## config.mk

```make
export PLATFORM = ihp-sg13g2
export DESIGN_NAME = cp0_exc_ctrl
export DESIGN_NICKNAME = d
export VERILOG_FILES = /design/src/rtl/cp0_exc_ctrl.sv
export SDC_FILE = /design/constraint.sdc
export NUM_CORES = 1
export LEC_CHECK = 0
export ABC_AREA = 0
export BUFFER_PORTS_ARGS = -buffer_cell sg13g2_buf_2
export CORE_MARGIN = 20
export CORE_UTILIZATION = 52
export CTS_CLUSTER_SIZE = 4
export DETAILED_ROUTE_END_ITERATION = 10
export GPL_TIMING_DRIVEN = 0
export PLACE_DENSITY = 0.78
export SLEW_MARGIN = 15
export SYNTH_ARGS = -nofsm -noshare
export SYNTH_HDL_FRONTEND = slang
export SYNTH_SLANG_ARGS = --single-unit
export TNS_END_PERCENT = 20
```

## constraint.sdc

```tcl
create_clock -name clk -period 1.9 [get_ports clk]
set_input_delay 0.38 -clock clk [delete_from_list [all_inputs] [get_ports clk]]
set_output_delay 0.38 -clock clk [all_outputs]
set_load 0.02 [all_outputs]
```

## src/rtl/cp0_exc_ctrl.sv

```systemverilog
// CP0 exception/interrupt controller: Status, Cause, EPC, BadVAddr,
// Count/Compare timer, exception entry and return sequencing.
module cp0_exc_ctrl #(
  parameter int          NUM_HW_INT   = 5,
  parameter int          COUNT_DIV    = 2,
  parameter logic [31:0] HANDLER_ADDR = 32'h0000_0020
) (
  input  logic                  clk,
  input  logic                  rst,
  input  logic [31:0]           pc,
  input  logic                  exc_req,
  input  logic [4:0]            exc_code,
  input  logic [31:0]           bad_vaddr,
  input  logic                  eret,
  input  logic [NUM_HW_INT-1:0] hw_int,
  input  logic                  mtc0_we,
  input  logic [4:0]            mtc0_addr,
  input  logic [31:0]           mtc0_wdata,
  input  logic [4:0]            mfc0_addr,
  output logic [31:0]           mfc0_rdata,
  output logic                  exc_taken,
  output logic [31:0]           handler_pc,
  output logic [31:0]           epc,
  output logic                  exl
);

  localparam logic [4:0] A_BVA = 5'd8;
  localparam logic [4:0] A_CNT = 5'd9;
  localparam logic [4:0] A_CMP = 5'd11;
  localparam logic [4:0] A_STS = 5'd12;
  localparam logic [4:0] A_CAU = 5'd13;
  localparam logic [4:0] A_EPC = 5'd14;
  localparam logic [31:0] DIV_LAST = 32'(COUNT_DIV - 1);

  logic [7:0]            im_q, im_d;
  logic                  exl_q, exl_d;
  logic                  ie_q, ie_d;
  logic                  tim_q, tim_d;
  logic [NUM_HW_INT-1:0] hw_q;
  logic [1:0]            sw_q, sw_d;
  logic [4:0]            code_q, code_d;
  logic [31:0]           epc_q, epc_d;
  logic [31:0]           bva_q, bva_d;
  logic [31:0]           cnt_q, cnt_d;
  logic [31:0]           cmp_q, cmp_d;
  logic [31:0]           psc_q, psc_d;

  logic [4:0]  hw5;
  logic [31:0] status_w;
  logic [31:0] cause_w;
  logic        irq_pending;
  logic        wr_sts, wr_cau, wr_cnt;
  logic        wr_cmp, wr_epc;
  logic        bva_code;

  always_comb begin
    hw5 = '0;
    hw5[NUM_HW_INT-1:0] = hw_q;
  end

  assign status_w = {16'b0, im_q, 6'b0, exl_q, ie_q};
  assign cause_w  = {16'b0, tim_q, hw5, sw_q,
                     1'b0, code_q, 2'b0};

  assign irq_pending = ie_q & ~exl_q
                     & (|(cause_w[15:8] & im_q));
  assign exc_taken   = exc_req | irq_pending;
  assign handler_pc  = HANDLER_ADDR;
  assign epc         = epc_q;
  assign exl         = exl_q;

  assign wr_sts = mtc0_we & (mtc0_addr == A_STS);
  assign wr_cau = mtc0_we & (mtc0_addr == A_CAU);
  assign wr_cnt = mtc0_we & (mtc0_addr == A_CNT);
  assign wr_cmp = mtc0_we & (mtc0_addr == A_CMP);
  assign wr_epc = mtc0_we & (mtc0_addr == A_EPC);
  assign bva_code = (exc_code == 5'd4)
                  | (exc_code == 5'd5);

  always_comb begin
    unique case (mfc0_addr)
      A_BVA:   mfc0_rdata = bva_q;
      A_CNT:   mfc0_rdata = cnt_q;
      A_CMP:   mfc0_rdata = cmp_q;
      A_STS:   mfc0_rdata = status_w;
      A_CAU:   mfc0_rdata = cause_w;
      A_EPC:   mfc0_rdata = epc_q;
      default: mfc0_rdata = 32'h0;
    endcase
  end

  // mtc0 applied first; exception/eret then override shared fields
  always_comb begin
    im_d   = im_q;
    exl_d  = exl_q;
    ie_d   = ie_q;
    tim_d  = tim_q;
    sw_d   = sw_q;
    code_d = code_q;
    epc_d  = epc_q;
    bva_d  = bva_q;
    cnt_d  = cnt_q;
    cmp_d  = cmp_q;
    psc_d  = psc_q;
    if (psc_q >= DIV_LAST) begin
      psc_d = 32'h0;
      cnt_d = cnt_q + 32'd1;
    end else begin
      psc_d = psc_q + 32'd1;
    end
    if (cnt_q == cmp_q) tim_d = 1'b1;
    if (wr_sts) begin
      im_d  = mtc0_wdata[15:8];
      exl_d = mtc0_wdata[1];
      ie_d  = mtc0_wdata[0];
    end
    if (wr_cau) sw_d = mtc0_wdata[9:8];
    if (wr_cnt) begin
      cnt_d = mtc0_wdata;
      psc_d = 32'h0;
    end
    if (wr_cmp) begin
      cmp_d = mtc0_wdata;
      tim_d = 1'b0;
    end
    if (wr_epc) epc_d = mtc0_wdata;
    if (exc_taken) begin
      if (!exl_q) begin
        exl_d = 1'b1;
        epc_d = pc;
      end
      code_d = exc_req ? exc_code : 5'd0;
      if (exc_req && bva_code) bva_d = bad_vaddr;
    end else if (eret) begin
      exl_d = 1'b0;
    end
  end

  always_ff @(posedge clk) begin
    if (rst) begin
      im_q   <= '0;
      exl_q  <= 1'b0;
      ie_q   <= 1'b0;
      tim_q  <= 1'b0;
      hw_q   <= '0;
      sw_q   <= '0;
      code_q <= '0;
      epc_q  <= '0;
      bva_q  <= '0;
      cnt_q  <= '0;
      cmp_q  <= 32'hFFFF_FFFF;
      psc_q  <= '0;
    end else begin
      im_q   <= im_d;
      exl_q  <= exl_d;
      ie_q   <= ie_d;
      tim_q  <= tim_d;
      hw_q   <= hw_int;
      sw_q   <= sw_d;
      code_q <= code_d;
      epc_q  <= epc_d;
      bva_q  <= bva_d;
      cnt_q  <= cnt_d;
      cmp_q  <= cmp_d;
      psc_q  <= psc_d;
    end
  end

endmodule

```

# After elaboration in Yosys (flattened, before gate mapping)
# Index checks and enable logic that the tools add are counted.
[word_totals]
ff_bits = 183
[classes]
addsub = 2
n_lt_le_gt_ge = 1
n_eq_ne = 14
n_mux = 11
bitwise = 11
n_reduce_logical = 6
[ops]
columns = ["operator", "count"]
rows = [
  ["$pmux W32 S6", 1],
  ["$mux W32", 5],
  ["$add A32 B1 Y32 const B", 2],
  ["$eq A5 B4 Y1 const B", 11],
  ["$eq A32 B32 Y1", 1],
  ["$ge A32 B1 Y1 const B", 1],
  ["$eq A5 B3 Y1 const B", 2],
  ["$and A8 B8 Y8", 1],
  ["$reduce_or A8 Y1", 1],
  ["$and A1 B1 Y1", 7],
  ["$mux W5", 1],
  ["$mux W1", 4],
  ["$reduce_or A3 Y1", 1],
  ["$or A1 B1 Y1", 2],
  ["$reduce_and A2 Y1", 1],
  ["$reduce_bool A2 Y1", 1],
  ["$reduce_or A2 Y1", 1],
  ["$logic_and A1 B1 Y1", 1],
  ["$not A1 Y1", 1],
]

# Depth between registers and ports, before layout
# Gate-level depths: netlist of run 1.
[logic_depth]
ltp_word = 5
ltp_mapped = 9

# Least setup slack after synthesis of run 1
# No wires, ideal clock.
[synth_timing]
path_kind = "input port to output port"
start = "input port mfc0_addr[3]"
end = "output port mfc0_rdata[13]"
t_arrival_ns = 1.170
required_ns = 1.520
slack_ns = 0.350
path_stages = 6
n_path_buf = 1
cell_sequence = "nor2b_1 > nand2b_1 > nor3_1 > buf_1 > a22oi_1 > nand3_1"
[synth_between]
elab_chain_len = 2
word_cells_on_any_way = 7
classes_between = "eq/ne (6); mux (1)"
[synth_lines]
columns = ["item", "line", "text"]
rows = [
  ["start, declared", "19", "input logic [4:0] mfc0_addr,"],
  ["$eq A5 B4 Y1", "81", "unique case (mfc0_addr)"],
  ["$pmux W32 S6 (*)", "81", ""],
  ["end, declared", "20", "output logic [31:0] mfc0_rdata,"],
]
# Every way passes the cells marked *; elsewhere a longest branch is shown, timed or not.

# Final worst setup path of run 1
[layout_timing]
start = "input port mfc0_addr[3]"
end = "output port mfc0_rdata[11]"
# Same word-level chain as after synthesis.

==> impl_metrics.env, run 1 <==
export IMPL_clock_root_buffer="buf_8"
export IMPL_stdcell_count=1596
export IMPL_post_synth_cell_area_avg_um2=16.5
export IMPL_ios=219
export IMPL_grt_usage_pct=12.3
export IMPL_synth_xor_area_share_pct=5.34
export IMPL_clockBufferDepth=3
export IMPL_gp_congestion=0.592
export IMPL_p_leak_nw=732
export IMPL_ys_warn_count=1
export IMPL_highest_layer="Metal5"
export IMPL_setup_viol=0
export IMPL_dp_cells=1529
export IMPL_period_needed_ns=1.85
export IMPL_synth_comb_area_leader="simple AND/OR/NAND/NOR gates"
export IMPL_vias=9062
export IMPL_fillers=1501
export IMPL_critPathRequiredTime_ns=1.52
export IMPL_cp_data_arrival_time_ns=1.47
export IMPL_wirelength_mm=45.5
export IMPL_clk_pin_slew_worst_paths_ns=0.03
export IMPL_die_width_um=221
export IMPL_die_area_um2=49000
export IMPL_crit_start="mfc0_addr[3]"
export IMPL_muxShareOfSynthArea_pct=3.50
export IMPL_stdcell_area_um2=22700
export IMPL_power_density_nw_per_um2=426
export IMPL_start_kind="input pin"
export IMPL_slew_headroom_pct=87.2
export IMPL_ys_ff_latch=183
export IMPL_drv_cap=0
export IMPL_dieHeight_um=221
export IMPL_grt_max_degree=17
export IMPL_min_delay_start="hw_int[0]"
export IMPL_max_slew_worst_pin_slew_ns=0.320
export IMPL_fin_crit_sh_pct=97.3
export IMPL_drt_initial_drc_count=636
export IMPL_drive_gt1_share_pct=17.4
export IMPL_fp_coreArea_um2=32100
export IMPL_synth_seq_area_share_pct=52.4
export IMPL_htree_levels=5
export IMPL_clock_latency_ns=0.38
export IMPL_syn_inst=1039
export IMPL_vias_per_cell=5.68
export IMPL_num_tap_cells=0
export IMPL_hold_viol_final=0
export IMPL_hold_class="in -> reg"
export IMPL_final_cell_mix="buf_2 (204), tiehi (184), dfrbpq_1 (183)"
export IMPL_fin_nets=1710
export IMPL_area_growth_pct=32.8
export IMPL_drtPass1Iterations=5
export IMPL_insertedDiodeCount=0
export IMPL_first_global_vias=9135
export IMPL_antenna_found_initial=0
export IMPL_cp_max_fo=8
export IMPL_final_antenna_net_count=0
export IMPL_port_buffers=184
export IMPL_cts_tree="done"
export IMPL_r2r_end="epc[17]$_SDFF_PP0_"
export IMPL_final_common_cell="buf_2"
export IMPL_status="complete, but fails checks"
export IMPL_grt_pass1_wl_mm=67.2
export IMPL_r2r_setup_slack_ns=0.19
export IMPL_timing_rr_start="im_q[7]$_SDFFE_PP0P_"
export IMPL_synth_top_flop_cell="dfrbpq_1"
export IMPL_r2r_cells=10
export IMPL_placed_area_um2=21000
export IMPL_drv_fanout=1
export IMPL_final_max_slew_viol_count=0
export IMPL_drt_metal2_wl_mm=22.8
export IMPL_post_route_drc_count=0
export IMPL_synth_cell_types=35
export IMPL_wl_per_cell_um=28.5
export IMPL_metal3_length_mm=19.3
export IMPL_fmax_mhz=541
export IMPL_initial_core_util_pct=53.2
export IMPL_cts_hold_buffers=0
export IMPL_place_hpwl_mm=37.2
export IMPL_vdd_drop_max_mv=13.5
export IMPL_holdPathStages=2
export IMPL_dp_slack_ns=-0.269
export IMPL_route_metal4_wl_mm=3.41
export IMPL_cts_buffers=49
export IMPL_worst_slack_ns=0.0514
export IMPL_cts_num_sinks=183
export IMPL_synth_area_um2=17100
export IMPL_cp_end_kind="output pin"
export IMPL_synth_simple_area_share_pct=21.5
export IMPL_fin_tns_setup_ns=0
export IMPL_hold_path_end="hw5[0]$_SDFF_PP0_"
export IMPL_fin_worst_skew_ns=0.0111
export IMPL_grt_overflow=0
export IMPL_rows=47
export IMPL_violations="max-fanout violations"
export IMPL_synth_compound_area_share_pct=11.2
export IMPL_path_class="in -> out"
[worst max-delay path by stage]
stage / end / slack (ns) / cells after the start
2_1_floorplan: mfc0_rdata[13] / 0.35 / 6
3_3_place_gp: mfc0_rdata[7] / -0.15 / 8
3_5_place_dp: mfc0_rdata[16] / -0.27 / 9
4_1_cts: mfc0_rdata[3] / -0.005 / 10
5_1_grt: mfc0_rdata[26] / -0.005 / 11
6_report: mfc0_rdata[11] / 0.05 / 9
[per-layer routing]
layer	vias up	track usage, %
Metal4	6	0.950
Metal3	440	18.8
Metal2	4063	30.9
Metal5	-	0
Metal1	4553	-
[state kept, by name (all words and copies together) (netlist names)]
signal and cells:
cmp_q 32, sw_q 2, epc 32, bva_q 32
psc_q 32, im_q 8, hw5 5, exl 1
code_q 5, cnt_q 32, tim_q 1, ie_q 1
[report_power, final]
part | internal (mW) | switching, mW | total, mW
Clock | 2.51 | 1.25 | 3.76
Sequential | 5.25 | 0.0550 | 5.30
Combinational | 0.234 | 0.385 | 0.618
[cell type report]
class / instances / area [um2] / area share, %
clock buffer: 49 / 1500 / 6.62
buffer: 119 / 982 / 4.32
multi-input combinational: 726 / 7140 / 31.4
timing repair buffer: 255 / 2250 / 9.92
sequential: 183 / 8960 / 39.4
inverter: 9 / 49.0 / 0.216
tie: 246 / 1790 / 7.86
clock inverter: 9 / 49.0 / 0.216
[cell usage after synthesis, types with 17 or more instances]
cell,count,area share (%)
nand2_1,157,6.7
mux2_1,33,3.5
buf_1,104,4.4
nand2b_1,39,2.1
nor3_1,39,2.1
nand3_1,62,3.3
o21ai_1,34,1.8
nor2_1,79,3.4
a21oi_1,73,3.9
xor2_1,22,1.9
dfrbpq_1,183,52
a22oi_1,80,5.1
xnor2_1,41,3.5
nand4_1,17,1.1
[worst max-delay path: stages]
cell and delay [ns]:
buf_2 0.05, nor2b_2 0.11, nand2_2 0.10, nor2_2 0.16, buf_1 0.15, buf_2 0.16, a22oi_1 0.14, nand3_1 0.09
buf_2 0.12
[cell families (layout without fill, tap and decap cells)]
family,count (synthesis),in the layout
AND/OR/NAND/NOR,437,437
AO/OA/AOI/OAI,193,193
flip-flops,183,183
buffers and inverters,128,441
XOR/XNOR,63,63
multiplexers,33,33
other,2,246
[what timing repair did]
item | in CTS | in global routing
resized for setup | 11 | 18
setup endpoints to repair | 32 | 29
setup buffers | 5 | 4
pin swaps | 2 | 5
[through the flow]
stage          power (mW)  utilization [%]  hold slack [ns]
2_1_floorplan        5.65                -            0.276
3_5_place_dp         5.93             65.3            0.298
4_1_cts              9.66             70.4            0.146
6_report             9.68             70.7            0.161
3_3_place_gp         5.89             63.9            0.288
5_1_grt              9.91             70.7            0.134
Note: power is estimated with default switching activity, not from simulation.
==> run 2: changes to the inputs <==
- SETUP_SLACK_MARGIN: unset -> 0.1
==> run 2 against run 1 <==
Net effect: the flow still finishes with violations (max-fanout violations); global-route usage is essentially flat; largest power group unchanged; combinational power rose by 1%; first-iteration DRC count is 8.0% lower; worst hold slack got worse by 0.00059 ns; worst setup slack improved by 0.032 ns; cell area increased by 0.72%.
==> impl_metrics.env, run 2 (synthesized netlist as in run 1, its figures left out) <==
export IMPL_drtPass1Iterations=5
export IMPL_fin_crit_sh_pct=95.6
export IMPL_cp_data_arrival_time_ns=1.44
export IMPL_period_needed_ns=1.82
export IMPL_die_width_um=221
export IMPL_seqPwrFrac_pct=54.8
export IMPL_drt_initial_drc_count=585
export IMPL_dieHeight_um=221
export IMPL_setup_viol=0
export IMPL_cts_tree="done"
export IMPL_wirelength_mm=45.8
export IMPL_cts_num_sinks=183
export IMPL_final_antenna_net_count=0
export IMPL_wl_per_cell_um=28.5
export IMPL_final_max_slew_viol_count=0
export IMPL_status="complete, but fails checks"
export IMPL_grt_pass1_wl_mm=67.5
export IMPL_drv_cap=0
export IMPL_slew_headroom_pct=87.2
export IMPL_rsz0062_at_grt="true"
export IMPL_insertedDiodeCount=0
export IMPL_final_cell_mix="buf_2 (204), tiehi (184), dfrbpq_1 (183)"
export IMPL_p_sw_mw=1.69
export IMPL_num_tap_cells=0
export IMPL_max_slew_worst_pin_slew_ns=0.321
export IMPL_vdd_drop_max_mv=13.5
export IMPL_fin_nets=1717
export IMPL_hold_class="in -> reg"
export IMPL_p_leak_nw=729
export IMPL_grt_overflow=0
export IMPL_antenna_found_initial=0
export IMPL_fmax_mhz=550
export IMPL_clockBufferDepth=3
export IMPL_initial_core_util_pct=53.2
export IMPL_cp_max_fo=8
export IMPL_cts_buffers=49
export IMPL_swShare_pct=17.4
export IMPL_ios=219
export IMPL_rows=47
export IMPL_final_common_cell="buf_2"
export IMPL_violations="max-fanout violations"
export IMPL_holdWs_ns=0.160
export IMPL_vias=9167
export IMPL_grt_max_degree=17
export IMPL_place_hpwl_mm=37.2
export IMPL_clk_pin_slew_worst_paths_ns=0.03
export IMPL_post_route_drc_count=0
export IMPL_htree_levels=5
export IMPL_intPower_mw=8.00
export IMPL_first_global_vias=9171
export IMPL_start_kind="input pin"
export IMPL_power_frac_clock_pct=38.8
export IMPL_hold_viol_final=0
export IMPL_drv_fanout=1
export IMPL_grt_usage_pct=12.3
export IMPL_area_growth_pct=33.8
export IMPL_power_density_nw_per_um2=423
export IMPL_port_buffers=184
export IMPL_fin_worst_skew_ns=0.00966
export IMPL_critPathRequiredTime_ns=1.52
export IMPL_clock_root_buffer="buf_8"
export IMPL_vias_per_cell=5.72
export IMPL_gp_congestion=0.592
export IMPL_clock_latency_ns=0.38
export IMPL_combPwrFrac_pct=6.5
export IMPL_drive_gt1_share_pct=17.8
export IMPL_path_class="in -> out"
export IMPL_die_area_um2=49000
export IMPL_cp_end_kind="output pin"
export IMPL_fp_coreArea_um2=32100
export IMPL_fin_tns_setup_ns=0
export IMPL_cts_hold_buffers=0
==> run 2: cell types whose count changed in the layout (fill, tap and decap cells not counted), sizes merged <==
cell,change
buf,+7
==> run 2: cell type report <==
cell class | count | area [um2]
inverter | 9 | 49.0
sequential | 183 | 8960
tie | 246 | 1790
buffer | 119 | 1000
clock inverter | 9 | 49.0
timing repair buffer | 262 | 2400
clock buffer | 49 | 1500
multi-input combinational | 726 | 7140
fill | 1478 | 9260
==> run 2: power groups by stage <==
stage / Sequential, mW / Combinational, mW / Clock [mW]
after detailed placement: 5.34 / 0.586 / 0
after CTS: 5.30 / 0.597 / 3.77
after global routing: 5.31 / 0.684 / 3.93
after global placement: 5.34 / 0.557 / 0
after floorplan: 5.35 / 0.293 / 0
final: 5.30 / 0.626 / 3.76
==> run 2: worst max-delay path, cell delays in order <==
cell      delay (ns)
buf_2           0.05
nor2b_2         0.12
nand2b_1        0.07
buf_4           0.10
nor2_2          0.14
buf_1           0.15
buf_4           0.14
a22oi_1         0.12
nand2_1         0.06
buf_2           0.11
==> run 2: repair_timing <==
action,in CTS,in global routing
resized for setup,29,20
gates cloned,0,0
pin swaps,7,12
setup buffers,10,6
endpoints found under the setup margin,32,33
==> run 2: path summary, 6_finish.rpt <==
kind	cells after the start	endpoint	startpoint	slack [ns]
worst max-delay path	10	mfc0_rdata[23]	mfc0_addr[3]	0.08
worst min-delay path	2	hw5[0]$_SDFF_PP0_	hw_int[0]	0.16
worst max register to register	10	epc[18]$_SDFF_PP0_	im_q[7]$_SDFFE_PP0P_	0.19
worst min register to register	2	bva_q[17]$_SDFFE_PP0P_	bva_q[17]$_SDFFE_PP0P_	0.30
==> run 2: layer usage <==
metal	routed length, um	up-vias	global-route usage, %
Metal2	23000	4140	31.1
Metal3	19300	451	18.9
Metal1	-	4572	-
Metal5	55	-	0
Metal4	3370	4	0.841
==> run 2: stage by stage <==
step | cell area, um2 | setup slack [ns] | utilization [%] | cells | power [mW]
floorplan | 18900 | 0.350 | - | 1283 | 5.65
CTS | 22700 | 0.0785 | 70.7 | 1597 | 9.66
finish | 22900 | 0.0830 | 71.2 | 1603 | 9.68
detailed placement | 21000 | -0.269 | 65.3 | 1529 | 5.93
global placement | 20600 | -0.152 | 63.9 | 1467 | 5.89
global route | 22900 | 0.0316 | 71.2 | 1603 | 9.92
==> run 3: changes to the inputs <==
- BUFFER_PORTS_ARGS: -buffer_cell sg13g2_buf_2 -> -buffer_cell sg13g2_buf_4
- SLEW_MARGIN: 15 -> unset
==> run 3 against run 2 <==
Net effect: the flow still finishes with violations (max-fanout violations); count of clock-buffer cells in the layout stayed put; total power grew 0.89%; clock skew down 0.0035 ns; register-to-register slack about the same; utilization increased by 3.5 points; sequential share of layout area decreased by 1.8 points; global-route usage increased by 0.23 points; sequential power hardly changed; non-clock buffer count increased by 10; highest routed layer unchanged.
==> impl_metrics.env, run 3 (synthesized netlist as in run 1, its figures left out) <==
export IMPL_critPathRequiredTime_ns=1.52
export IMPL_fillers=1489
export IMPL_fin_tns_setup_ns=0
export IMPL_period_needed_ns=1.79
export IMPL_cts_buffers=49
export IMPL_wirelength_mm=46.6
export IMPL_num_tap_cells=0
export IMPL_setup_viol=0
export IMPL_final_cell_mix="buf_4 (190), tiehi (184), dfrbpq_1 (183)"
export IMPL_path_class="in -> out"
export IMPL_port_buffers=184
export IMPL_ios=219
export IMPL_gp_congestion=0.589
export IMPL_r2r_end="epc[4]$_SDFF_PP0_"
export IMPL_cts_tree="done"
export IMPL_fin_nets=1727
export IMPL_stdcell_area_um2=24000
export IMPL_clockBufferDepth=3
export IMPL_rows=47
export IMPL_final_max_slew_viol_count=0
export IMPL_dp_cells=1529
export IMPL_min_delay_start="hw_int[1]"
export IMPL_drive_gt1_share_pct=18.4
export IMPL_max_slew_worst_pin_slew_ns=0.318
export IMPL_placed_area_um2=22000
export IMPL_fin_crit_sh_pct=94.4
export IMPL_fmax_mhz=557
export IMPL_start_kind="input pin"
export IMPL_violations="max-fanout violations"
export IMPL_final_antenna_net_count=0
export IMPL_fin_worst_skew_ns=0.00614
export IMPL_grt_pass1_wl_mm=67.8
export IMPL_rsz0062_at_grt="true"
export IMPL_holdWs_ns=0.159
export IMPL_hold_path_end="hw5[1]$_SDFF_PP0_"
export IMPL_antenna_found_initial=0
export IMPL_wl_per_cell_um=28.9
export IMPL_vias=9039
export IMPL_clock_latency_ns=0.37
export IMPL_stdcell_count=1613
export IMPL_cts_hold_buffers=0
export IMPL_cp_end_kind="output pin"
export IMPL_drtPass1Iterations=5
export IMPL_drv_cap=0
export IMPL_grt_overflow=0
export IMPL_drv_fanout=1
export IMPL_r2r_cells=10
export IMPL_htree_levels=5
export IMPL_area_growth_pct=40.3
export IMPL_slew_headroom_pct=87.3
export IMPL_cp_max_fo=8
export IMPL_fp_coreArea_um2=32100
export IMPL_place_hpwl_mm=38.1
export IMPL_p_leak_nw=676
export IMPL_cp_data_arrival_time_ns=1.41
export IMPL_dieHeight_um=221
export IMPL_die_width_um=221
export IMPL_post_route_drc_count=0
export IMPL_initial_core_util_pct=53.2
export IMPL_clock_root_buffer="buf_8"
export IMPL_insertedDiodeCount=0
export IMPL_clk_pin_slew_worst_paths_ns=0.03
export IMPL_vdd_drop_max_mv=5.09
export IMPL_holdPathStages=2
export IMPL_drt_initial_drc_count=663
export IMPL_status="complete, but fails checks"
export IMPL_vias_per_cell=5.60
export IMPL_cts_num_sinks=183
export IMPL_grt_usage_pct=12.6
export IMPL_timing_rr_start="tim_q$_SDFFE_PP0P_"
export IMPL_hold_class="in -> reg"
export IMPL_first_global_vias=8996
export IMPL_power_density_nw_per_um2=407
export IMPL_final_common_cell="buf_4"
export IMPL_grt_max_degree=17
export IMPL_die_area_um2=49000
export IMPL_r2r_setup_slack_ns=0.18
export IMPL_hold_viol_final=0
## run 3: worst max path at each step
stage	startpoint	end	cells after the start
5_1_grt	mfc0_addr[3]	mfc0_rdata[2]	10
2_1_floorplan	mfc0_addr[3]	mfc0_rdata[13]	6
3_5_place_dp	mfc0_addr[3]	mfc0_rdata[16]	9
4_1_cts	mfc0_addr[3]	mfc0_rdata[16]	10
6_report	mfc0_addr[3]	mfc0_rdata[13]	9
3_3_place_gp	mfc0_addr[3]	mfc0_rdata[7]	8
## run 3: critical path, stage by stage
cell,delay (ns)
buf_4,0.06
nor2b_2,0.14
nand2b_2,0.09
nor2_2,0.15
buf_2,0.12
buf_2,0.12
a22oi_1,0.14
nand3_1,0.09
buf_4,0.12
## run 3: routing by layer
metal	up-vias	wire length, um	global-route usage [%]
Metal1	4588	-	-
Metal2	4005	23400	31.8
Metal3	436	19900	19.4
Metal4	10	3290	0.498
Metal5	-	42	0
## run 3: timing repair
action / CTS / global route
setup endpoints to repair: 32 / 43
pin swaps: 6 / 16
setup buffers: 9 / 17
resized for setup: 39 / 24
gates cloned: 0 / 0
## run 3: metrics by stage
step	setup WS [ns]	util, %	total power [mW]
after global placement	-0.219	67.0	5.98
final	0.106	74.7	9.77
after global routing	0.0451	74.7	10.0
after CTS	0.0885	73.9	9.75
after floorplan	0.350	-	5.65
after detailed placement	-0.337	68.4	6.01
## run 3: where the power goes
part	switching [mW]	internal [mW]
combinational	0.389	0.322
sequential	0.0557	5.25
clock	1.24	2.51
total	1.69	8.08
## run 3: cell type report
| cell class | count | area [um2] | share of cell area, % |
|---|---|---|---|
| timing repair buffer | 272 | 3480 | 14.5 |
| tie | 246 | 1790 | 7.44 |
| multi-input combinational | 726 | 7160 | 29.8 |
| clock buffer | 49 | 1500 | 6.27 |
| sequential | 183 | 8960 | 37.3 |
| buffer | 119 | 1010 | 4.22 |
| clock inverter | 9 | 49.0 | 0.204 |
| inverter | 9 | 49.0 | 0.204 |
